<file path="config.mk">
export PLATFORM = ihp-sg13g2
export DESIGN_NAME = router_rr_sched_flat
export DESIGN_NICKNAME = d
export VERILOG_FILES = /design/src/rtl/router_rr_sched_if.sv /design/src/rtl/router_rr_sched.sv /design/src/flat_wrapper.sv
export SDC_FILE = /design/constraint.sdc
export NUM_CORES = 1
export LEC_CHECK = 0
export BUFFER_PORTS_ARGS = -buffer_cell sg13g2_buf_2
export CAP_MARGIN = 20
export CORE_MARGIN = 18
export CORE_UTILIZATION = 49
export DETAILED_ROUTE_END_ITERATION = 6
export PLACE_DENSITY = 0.87
export SYNTH_ARGS = -nofsm -noshare
export SYNTH_HDL_FRONTEND = slang
export SYNTH_SLANG_ARGS = --single-unit
</file>
<file path="constraint.sdc">
create_clock -name clk -period 2.8 [get_ports clk]
set_input_delay 0.56 -clock clk [delete_from_list [all_inputs] [get_ports clk]]
set_output_delay 0.56 -clock clk [all_outputs]
set_load 0.1 [all_outputs]
</file>
<file path="src/rtl/router_rr_sched_if.sv">
// router_rr_sched_if
// Bundle between a router's round-robin scheduler and its four bus
// interfaces (input FIFO heads and output FIFO status).
//   pndng_i    : input terminal i has a packet at its FIFO head
//   Data_out_i : head packet of each input terminal (destination byte on top)
//   full_o     : output FIFO j is full
//   Trn        : granted terminal index (selects the interface that pops)
//   push_i     : one-cycle push of Data_in_i into the destination output FIFO
//   pop_i      : one-cycle pop of input terminal Trn
//   Data_in_i  : packet currently being transferred
//   drop_o     : one-cycle pulse when an invalid-destination packet is discarded
//   busy       : scheduler is in the middle of a transfer
// modport master : scheduler side; modport slave : router/FIFO side.
interface router_rr_sched_if #(
  parameter int pckg_sz = 40
);
  logic [3:0]         pndng_i;
  logic [pckg_sz-1:0] Data_out_i [4];
  logic [3:0]         full_o;
  logic [1:0]         Trn;
  logic               push_i;
  logic               pop_i;
  logic [pckg_sz-1:0] Data_in_i;
  logic               drop_o;
  logic               busy;

  modport master (
    input  pndng_i, Data_out_i, full_o,
    output Trn, push_i, pop_i, Data_in_i, drop_o, busy
  );

  modport slave (
    output pndng_i, Data_out_i, full_o,
    input  Trn, push_i, pop_i, Data_in_i, drop_o, busy
  );
endinterface

</file>
<file path="src/rtl/router_rr_sched.sv">
// router_rr_sched
// Round-robin scheduler sharing a router's single internal transfer path
// among its four input terminals. One pending input is granted at a time,
// its head packet is latched, pushed into the output FIFO named by the
// destination byte and then popped from the source input. Packets whose
// destination byte is above 3 are popped without a push and flagged on drop_o.
//
// Ports:
//   clk : clock, all state changes on the rising edge
//   rst : synchronous active-high reset
//   bus : router_rr_sched_if.master (pndng_i, Data_out_i, full_o in;
//         Trn, push_i, pop_i, Data_in_i, drop_o, busy out)
//
// Optional feature macro: ROUTER_SCHED_FULL_CHK_EN
//   defined   : CHK waits while the destination output FIFO reports full
//   undefined : full_o is ignored; CHK always lasts exactly one cycle
module router_rr_sched #(
  parameter int pckg_sz = 40,
  parameter int N_TERM  = 4
) (
  input  logic                clk,
  input  logic                rst,
  router_rr_sched_if.master   bus
);

  typedef enum logic [1:0] {
    IDLE = 2'd0,
    CHK  = 2'd1,
    PUSH = 2'd2,
    POP  = 2'd3
  } state_e;

  state_e             state_q, state_d;
  logic [1:0]         ptr_q, ptr_d;
  logic [1:0]         trn_q, trn_d;
  logic [pckg_sz-1:0] data_q, data_d;
  logic [7:0]         dest_q, dest_d;
  logic               drop_flag_q, drop_flag_d;
  logic               push_q, pop_q, drop_q, busy_q;

  logic               found_s;
  logic [1:0]         sel_s;
  logic               stall_s;

`ifdef ROUTER_SCHED_FULL_CHK_EN
  // Only the low two bits matter here: dest above 3 is handled before stall.
  assign stall_s = bus.full_o[dest_q[1:0]];
`else
  logic unused_full_s;
  assign unused_full_s = ^bus.full_o;
  assign stall_s       = 1'b0;
`endif

  // Rotating priority search: first pending terminal at or after ptr wins.
  always_comb begin
    found_s = 1'b0;
    sel_s   = ptr_q;
    for (int k = 0; k < N_TERM; k++) begin
      if (!found_s && bus.pndng_i[ptr_q + 2'(k)]) begin
        found_s = 1'b1;
        sel_s   = ptr_q + 2'(k);
      end else begin
        found_s = found_s;
      end
    end
  end

  // Next-state and datapath latch decisions.
  always_comb begin
    state_d     = state_q;
    ptr_d       = ptr_q;
    trn_d       = trn_q;
    data_d      = data_q;
    dest_d      = dest_q;
    drop_flag_d = drop_flag_q;
    case (state_q)
      IDLE: begin
        if (found_s) begin
          trn_d   = sel_s;
          data_d  = bus.Data_out_i[sel_s];
          dest_d  = bus.Data_out_i[sel_s][pckg_sz-1 -: 8];
          state_d = CHK;
        end else begin
          state_d = IDLE;
        end
      end
      CHK: begin
        if (dest_q > 8'd3) begin
          drop_flag_d = 1'b1;
          state_d     = POP;
        end else if (stall_s) begin
          state_d = CHK;
        end else begin
          state_d = PUSH;
        end
      end
      PUSH: begin
        state_d = POP;
      end
      POP: begin
        // Next search starts just past the terminal that was served.
        ptr_d       = trn_q + 2'd1;
        drop_flag_d = 1'b0;
        state_d     = IDLE;
      end
      default: begin
        state_d = IDLE;
      end
    endcase
  end

  // State, datapath and output registers; strobes are decoded from next state
  // so they are flops that line up with the state they belong to.
  always_ff @(posedge clk) begin
    if (rst) begin
      state_q     <= IDLE;
      ptr_q       <= 2'd0;
      trn_q       <= 2'd0;
      data_q      <= '0;
      dest_q      <= 8'd0;
      drop_flag_q <= 1'b0;
      push_q      <= 1'b0;
      pop_q       <= 1'b0;
      drop_q      <= 1'b0;
      busy_q      <= 1'b0;
    end else begin
      state_q     <= state_d;
      ptr_q       <= ptr_d;
      trn_q       <= trn_d;
      data_q      <= data_d;
      dest_q      <= dest_d;
      drop_flag_q <= drop_flag_d;
      push_q      <= (state_d == PUSH);
      pop_q       <= (state_d == POP);
      drop_q      <= (state_d == POP) && drop_flag_d;
      busy_q      <= (state_d != IDLE);
    end
  end

  assign bus.Trn       = trn_q;
  assign bus.Data_in_i = data_q;
  assign bus.push_i    = push_q;
  assign bus.pop_i     = pop_q;
  assign bus.drop_o    = drop_q;
  assign bus.busy      = busy_q;

endmodule

</file>
<file path="src/flat_wrapper.sv">
// flat-port wrapper written by rule: the top's interface ports become plain ports
module router_rr_sched_flat 
#(
  parameter int pckg_sz = 40,
  parameter int N_TERM  = 4
)
  (clk, rst, bus_pndng_i, bus_Data_out_i, bus_full_o, bus_Trn, bus_push_i, bus_pop_i, bus_Data_in_i, bus_drop_o, bus_busy);
  router_rr_sched_if #(.pckg_sz(pckg_sz)) bus_i ();
  input  logic clk;
  input  logic rst;
  input wire logic [$bits(bus_i.pndng_i)-1:0] bus_pndng_i;
  input wire logic [$bits(bus_i.Data_out_i)-1:0] bus_Data_out_i;
  input wire logic [$bits(bus_i.full_o)-1:0] bus_full_o;
  output wire logic [$bits(bus_i.Trn)-1:0] bus_Trn;
  output wire logic [$bits(bus_i.push_i)-1:0] bus_push_i;
  output wire logic [$bits(bus_i.pop_i)-1:0] bus_pop_i;
  output wire logic [$bits(bus_i.Data_in_i)-1:0] bus_Data_in_i;
  output wire logic [$bits(bus_i.drop_o)-1:0] bus_drop_o;
  output wire logic [$bits(bus_i.busy)-1:0] bus_busy;
  assign bus_i.pndng_i = bus_pndng_i;
  assign bus_i.Data_out_i = {>>{bus_Data_out_i}};
  assign bus_i.full_o = bus_full_o;
  assign bus_Trn = bus_i.Trn;
  assign bus_push_i = bus_i.push_i;
  assign bus_pop_i = bus_i.pop_i;
  assign bus_Data_in_i = bus_i.Data_in_i;
  assign bus_drop_o = bus_i.drop_o;
  assign bus_busy = bus_i.busy;
  router_rr_sched #(.pckg_sz(pckg_sz), .N_TERM(N_TERM)) u_core (.clk(clk), .rst(rst), .bus(bus_i));
endmodule
</file>
After elaboration in Yosys (flattened, before gate mapping)

Index checks and enable logic that the tools add are counted.

$add $sub $neg: 4
Magnitude comparators: 6
Eq/ne operators: 5
Multiplexer cells: 23
Bitwise operators: 1
Reduce and logical (&&, ||, !) cells: 10

Operators with widths:

| operator                                                  | number |
|---|---|
| binary-select mux 40 bit (select 2 bit)                   | 1 |
| two-way mux 40 bit                                        | 2 |
| < comparator 2 x 3 -> 1 bit (second input constant)       | 4 |
| two-way mux 1 bit                                         | 11 |
| binary-select mux 1 bit (select 2 bit)                    | 4 |
| == test 2 bit (second input constant)                     | 4 |
| > comparator 8 x 2 -> 1 bit (second input constant)       | 1 |
| case mux 2 bit (4 select lines)                           | 1 |
| two-way mux 2 bit                                         | 3 |
| adder 2 x 1 -> 2 bit (second input constant)              | 2 |
| adder 2 bit (second input constant)                       | 2 |
| logical AND 1 bit                                         | 4 |
| greater-or-equal comparator 3 bit (second input constant) | 1 |
| logical NOT 1 bit                                         | 3 |
| NOT 2 -> 3 bit                                            | 1 |
| == test 2 x 1 -> 1 bit (second input constant)            | 1 |
| logical NOT 2 bit                                         | 1 |
| case mux 1 bit (2 select lines)                           | 1 |
| AND reduction 2 bit                                       | 1 |
| nonzero test 2 bit                                        | 1 |

Bits in registers: 59
Output and inout port bits: 46
Logic and storage cells: 59

Logic depth before layout (Yosys ltp)

Word-level depth: 16
Gate-level depth with buffers: 8
Mapped depth without buffers: 6

Least setup slack after synthesis

OpenSTA, ideal clock, no wires.

Kind: input port to flip-flop
From: input bus_pndng_i[2]
To: register u_core.dest_q[2]
Arrival: 1.323 ns
Slack: 1.356 ns
Cell stages on the path: 8
Buffers on the path: 2
Path through: nor2b_1 o21ai_1 nand4_1 buf_4 buf_4 mux2_1 a22oi_1 nand2_1

Word-level cells in the longest chain between the ends: 16
Elaborated cells on any way between the ends: 26
Classes of those cells: mux: 18; bitwise: 1; reduce/logical: 7

RTL lines:

| item                                                   | RTL line               | source |
|---|---|---|
| from (decl)                                            | flat_wrapper.sv:11     | `input wire logic [$bits(bus_i.pndng_i)-1:0] bus_pndng_i;` |
| binary-select mux 1 bit (select 2 bit)                 | router_rr_sched.sv:59  | `if (!found_s && bus.pndng_i[ptr_q + 2'(k)]) begin` |
| two-way mux 1 bit (implied by the code)                | router_rr_sched.sv:59  |  |
| two-way mux 1 bit                                      | router_rr_sched.sv:59  |  |
| logical NOT 1 bit                                      | router_rr_sched.sv:59  |  |
| logical AND 1 bit                                      | router_rr_sched.sv:59  |  |
| two-way mux 1 bit                                      | router_rr_sched.sv:59  |  |
| logical NOT 1 bit                                      | router_rr_sched.sv:59  |  |
| logical AND 1 bit                                      | router_rr_sched.sv:59  |  |
| two-way mux 1 bit                                      | router_rr_sched.sv:59  |  |
| logical NOT 1 bit                                      | router_rr_sched.sv:59  |  |
| logical AND 1 bit                                      | router_rr_sched.sv:59  |  |
| two-way mux 2 bit                                      | router_rr_sched.sv:59  |  |
| NOT 2 -> 3 bit (implied by the code)                   | router_rr_sched.sv:81  | `dest_d = bus.Data_out_i[sel_s][pckg_sz-1 -: 8];` |
| binary-select mux 40 bit (select 2 bit)                | router_rr_sched.sv:81  |  |
| two-way mux 40 bit (implied by the code) (2 in series) | router_rr_sched.sv:81  |  |
| to (signal assigned)                                   | router_rr_sched.sv:131 | `dest_q <= dest_d;` |
| to (decl)                                              | router_rr_sched.sv:37  | `logic [7:0] dest_q, dest_d;` |

Parallel ways exist; a longest one is shown, timed or not. The select of a mux whose other input is x is not followed.
A chain may end at the register's enable or synchronous reset.

Worst setup path after layout

From: input bus_pndng_i[3]
To: register u_core.data_q[19] (netlist: u_core.bus.Data_in_i[19])

Word-level cells in the longest chain between the ends: 16
Elaborated cells on any way between the ends: 26
Classes of those cells: mux: 18; bitwise: 1; reduce/logical: 7

RTL lines:

| item                                                   | RTL line               | source |
|---|---|---|
| binary-select mux 1 bit (select 2 bit)                 | router_rr_sched.sv:59  |  |
| two-way mux 1 bit (implied by the code)                | router_rr_sched.sv:59  |  |
| two-way mux 1 bit                                      | router_rr_sched.sv:59  |  |
| logical NOT 1 bit                                      | router_rr_sched.sv:59  |  |
| logical AND 1 bit                                      | router_rr_sched.sv:59  |  |
| two-way mux 1 bit                                      | router_rr_sched.sv:59  |  |
| logical NOT 1 bit                                      | router_rr_sched.sv:59  |  |
| logical AND 1 bit                                      | router_rr_sched.sv:59  |  |
| two-way mux 1 bit                                      | router_rr_sched.sv:59  |  |
| logical NOT 1 bit                                      | router_rr_sched.sv:59  |  |
| logical AND 1 bit                                      | router_rr_sched.sv:59  |  |
| two-way mux 2 bit                                      | router_rr_sched.sv:59  |  |
| NOT 2 -> 3 bit (implied by the code)                   | router_rr_sched.sv:80  | `data_d = bus.Data_out_i[sel_s];` |
| binary-select mux 40 bit (select 2 bit)                | router_rr_sched.sv:80  |  |
| two-way mux 40 bit (implied by the code) (2 in series) | router_rr_sched.sv:80  |  |
| to (signal assigned)                                   | router_rr_sched.sv:130 | `data_q <= data_d;` |
| to (decl)                                              | router_rr_sched.sv:36  | `logic [pckg_sz-1:0] data_q, data_d;` |

Parallel ways exist; a longest one is shown, timed or not. The select of a mux whose other input is x is not followed.

==> flow_metrics.tcl <==
set metrics [dict create \
    cts_tree "done" \
    post_drt_via_cell_ratio 5.27 \
    wl_per_cell_microns 26.2 \
    drt_iter0_markers 213 \
    synth.avg_cell_area_sq_um 17.5 \
    rrSetupSlack_ns 1.00 \
    synth_largest_area_cell "dfrbpq_1" \
    cp_slowest_cell "nor2b_1" \
    max_stage_delay_ns 0.33 \
    clock-sinks 51 \
    rows 28 \
    crit_end "u_core.bus.Data_in_i[19]$_SDFFE_PP0P_" \
    skew_ns 0.00713 \
    mostFrequentLayoutCells "buf_2, nand2_1, mux2_1" \
    n_tap_cell 0 \
    crit_cells 9 \
    initial_utilization_pct 50.5 \
    place_congestion 0.605 \
    hp-class "reg -> reg" \
    yosys_warnings 1 \
    worst_pin_slew_ns 0.381 \
    drive_gt1_share_pct 37.6 \
    ant_nets 0 \
    critPathKind "in -> reg" \
    cts_resized 0 \
    crit_chain "buf_2 -> nor4_1 -> nor2b_2 -> nor2b_1 -> nor2b_1 -> buf_1 -> buf_1 -> a22oi_1 -> nand2_1" \
    postPlaceCellArea_sq_um 8030 \
    grt_pass1_wl_microns 23600 \
    max-slew-margin-rel_pct 84.8 \
    cts_buffers 9 \
    layout_commonest_cell "buf_2" \
    cts-hold-fix-buffers 0 \
    synth.distinct_cells 24 \
    grt_pass1_vias 3345 \
    reg2regPathDepth 8 \
    pin_count 216 \
    fin_nets 782 \
    setup_viol 0 \
    worstPathBufferInverterCount 3 \
    fin_area_sq_um 8180 \
    die_height_microns 145 \
    drt-total-wl_microns 16100 \
    drv_fanout 0 \
    worstReg2RegStart "u_core.state_q[0]$_SDFF_PP0_" \
    synth_area_leaders "dfrbpq_1, mux2_1, nand2_1" \
    grt_max_degree 9 \
    critPathTopFamily "simple AND/OR/NAND/NOR gates" \
    worstPathArrival_ns 2.03 \
    final_max_slew_viol_count 0 \
    fp.dieArea_sq_um 20900 \
    peakVddDrop_v 0.00804 \
    status "completed" \
    firstDrtPassIters 4 \
    grt_antenna_before_repair 0 \
    gr-total-overflow 0 \
    max-cap-violations 0 \
    syn_area_sq_um 5770 \
    synth-seq-area-share_pct 43.3 \
    vias 3243 \
    dp_hpwl_microns 14000 \
    endpoint_kind "register" \
    cp-start-kind "primary input" \
    final-hold-violation-count 0 \
    power_leakage_nw 260 \
    cts_setup_buffers 0 \
    critPathMaxFanout 8 \
    insertion_delay_ns 0.23 \
    coreArea_sq_um 11400 \
    port_buffers 211 \
    ys_ff_latch 51 \
    startpoint "bus_pndng_i[3]" \
    clockRootBuffer "buf_4" \
    r2r-end "u_core.bus.Data_in_i[19]$_SDFFE_PP0P_" \
    drc 0 \
    synthCells 330 \
    htree_levels 3 \
    synth_top_area_share_pct 43.3 \
    required_ns 2.92 \
    p_per_area_nw_per_um2 378 \
    clk_pin_slew_ns 0.05 \
    n_antenna_cell 0 \
    clockBufferDepth 2 \
    syn_to_final_growth_pct 41.8 \
    fin_tns_setup_ns 0 \
    grt_use_total_pct 10.2 \
    max_freq_mhz 523 \
    fp.dieW_microns 145 \
    rsz0062_at_grt "no" \
    min_period_ns 1.91 \
    hold_start "u_core.drop_flag_q$_SDFF_PP0_" \
    period_share_pct 68.3 \
]
==> flip-flops by register name, indices dropped and copies added, names as in the netlist <==
register	count
u_core.state_q	2
u_core.bus.drop_o	1
u_core.bus.Trn	2
u_core.drop_flag_q	1
u_core.bus.pop_i	1
u_core.dest_q	8
u_core.bus.Data_in_i	32
u_core.ptr_q	2
u_core.bus.busy	1
u_core.bus.push_i	1
==> Yosys cell counts <==
master	instances
dfrbpq_1	51
xnor2_1	1
nand4_1	1
inv_1	2
buf_1	5
a22oi_1	40
tiehi	1
nor3_1	1
nand2_1	83
mux2_1	81
and2_1	1
nor2b_2	1
nand2b_1	5
nor4_1	2
or2_1	2
nand3b_1	3
nor2_1	11
a21oi_1	8
buf_8	4
nor2b_1	6
buf_2	8
o21ai_1	5
buf_4	7
a21o_1	1
==> worst register-to-register path: stages (launching register included) <==
cell	delay (ns)
dfrbpq_1	0.22
nor2_1	0.11
nor2b_2	0.19
nor2b_1	0.19
nor2b_1	0.33
buf_1	0.25
buf_1	0.22
a22oi_1	0.13
nand2_1	0.06
==> report_power, final <==
group | switching [mW] | internal [mW] | total [mW]
sequential | 0.0829 | 1.29 | 1.37
clock | 0.155 | 0.124 | 0.279
combinational | 1.02 | 0.426 | 1.45
total | 1.26 | 1.84 | 3.10
==> how the worst min path moves through the flow <==
stage	to	slack, ns	cells past startpoint
4_1_cts	u_core.drop_flag_q$_SDFF_PP0_	0.29	2
3_5_place_dp	u_core.drop_flag_q$_SDFF_PP0_	0.28	2
6_report	u_core.drop_flag_q$_SDFF_PP0_	0.29	2
2_1_floorplan	u_core.drop_flag_q$_SDFF_PP0_	0.26	2
5_1_grt	u_core.drop_flag_q$_SDFF_PP0_	0.32	2
3_3_place_gp	u_core.drop_flag_q$_SDFF_PP0_	0.27	2
==> stage by stage <==
step | hold WS (ns) | cells | power (mW) | setup WS (ns) | utilization, %
final | 0.293 | 615 | 3.10 | 0.888 | 71.6
after global routing | 0.320 | 615 | 3.22 | 0.792 | 71.6
after CTS | 0.292 | 615 | 3.11 | 0.923 | 71.6
after detailed placement | 0.279 | 601 | 2.83 | 0.673 | 70.2
after global placement | 0.275 | 601 | 2.79 | 0.802 | 70.2
after floorplan | 0.262 | 380 | 2.49 | 1.36 | -
==> final cells by class <==
type | instances | area (sq um)
sequential | 51 | 2500
timing repair buffer | 245 | 2200
clock inverter | 5 | 27.2
clock buffer | 9 | 131
multi-input combinational | 252 | 2950
inverter | 2 | 10.9
tie | 51 | 370
fill | 542 | 3250
==> per-layer routing <==
layer | vias up | routed length [microns] | track usage, %
Metal4 | 0 | 439 | 0.0879
Metal2 | 1449 | 9310 | 28.7
Metal5 | - | 0 | 0
Metal3 | 74 | 6350 | 13.8
Metal1 | 1720 | - | -
==> cells by family after synthesis <==
| logic type | synth area share, % |
|---|---|
| multiplexers | 25.5 |
| other | 0.126 |
| AND/OR/NAND/NOR | 15.6 |
| flip-flops | 43.3 |
| AO/OA/AOI/OAI | 9.78 |
| XOR/XNOR | 0.251 |
| buffers and inverters | 5.47 |
Power figures use the tool's default switching activity.
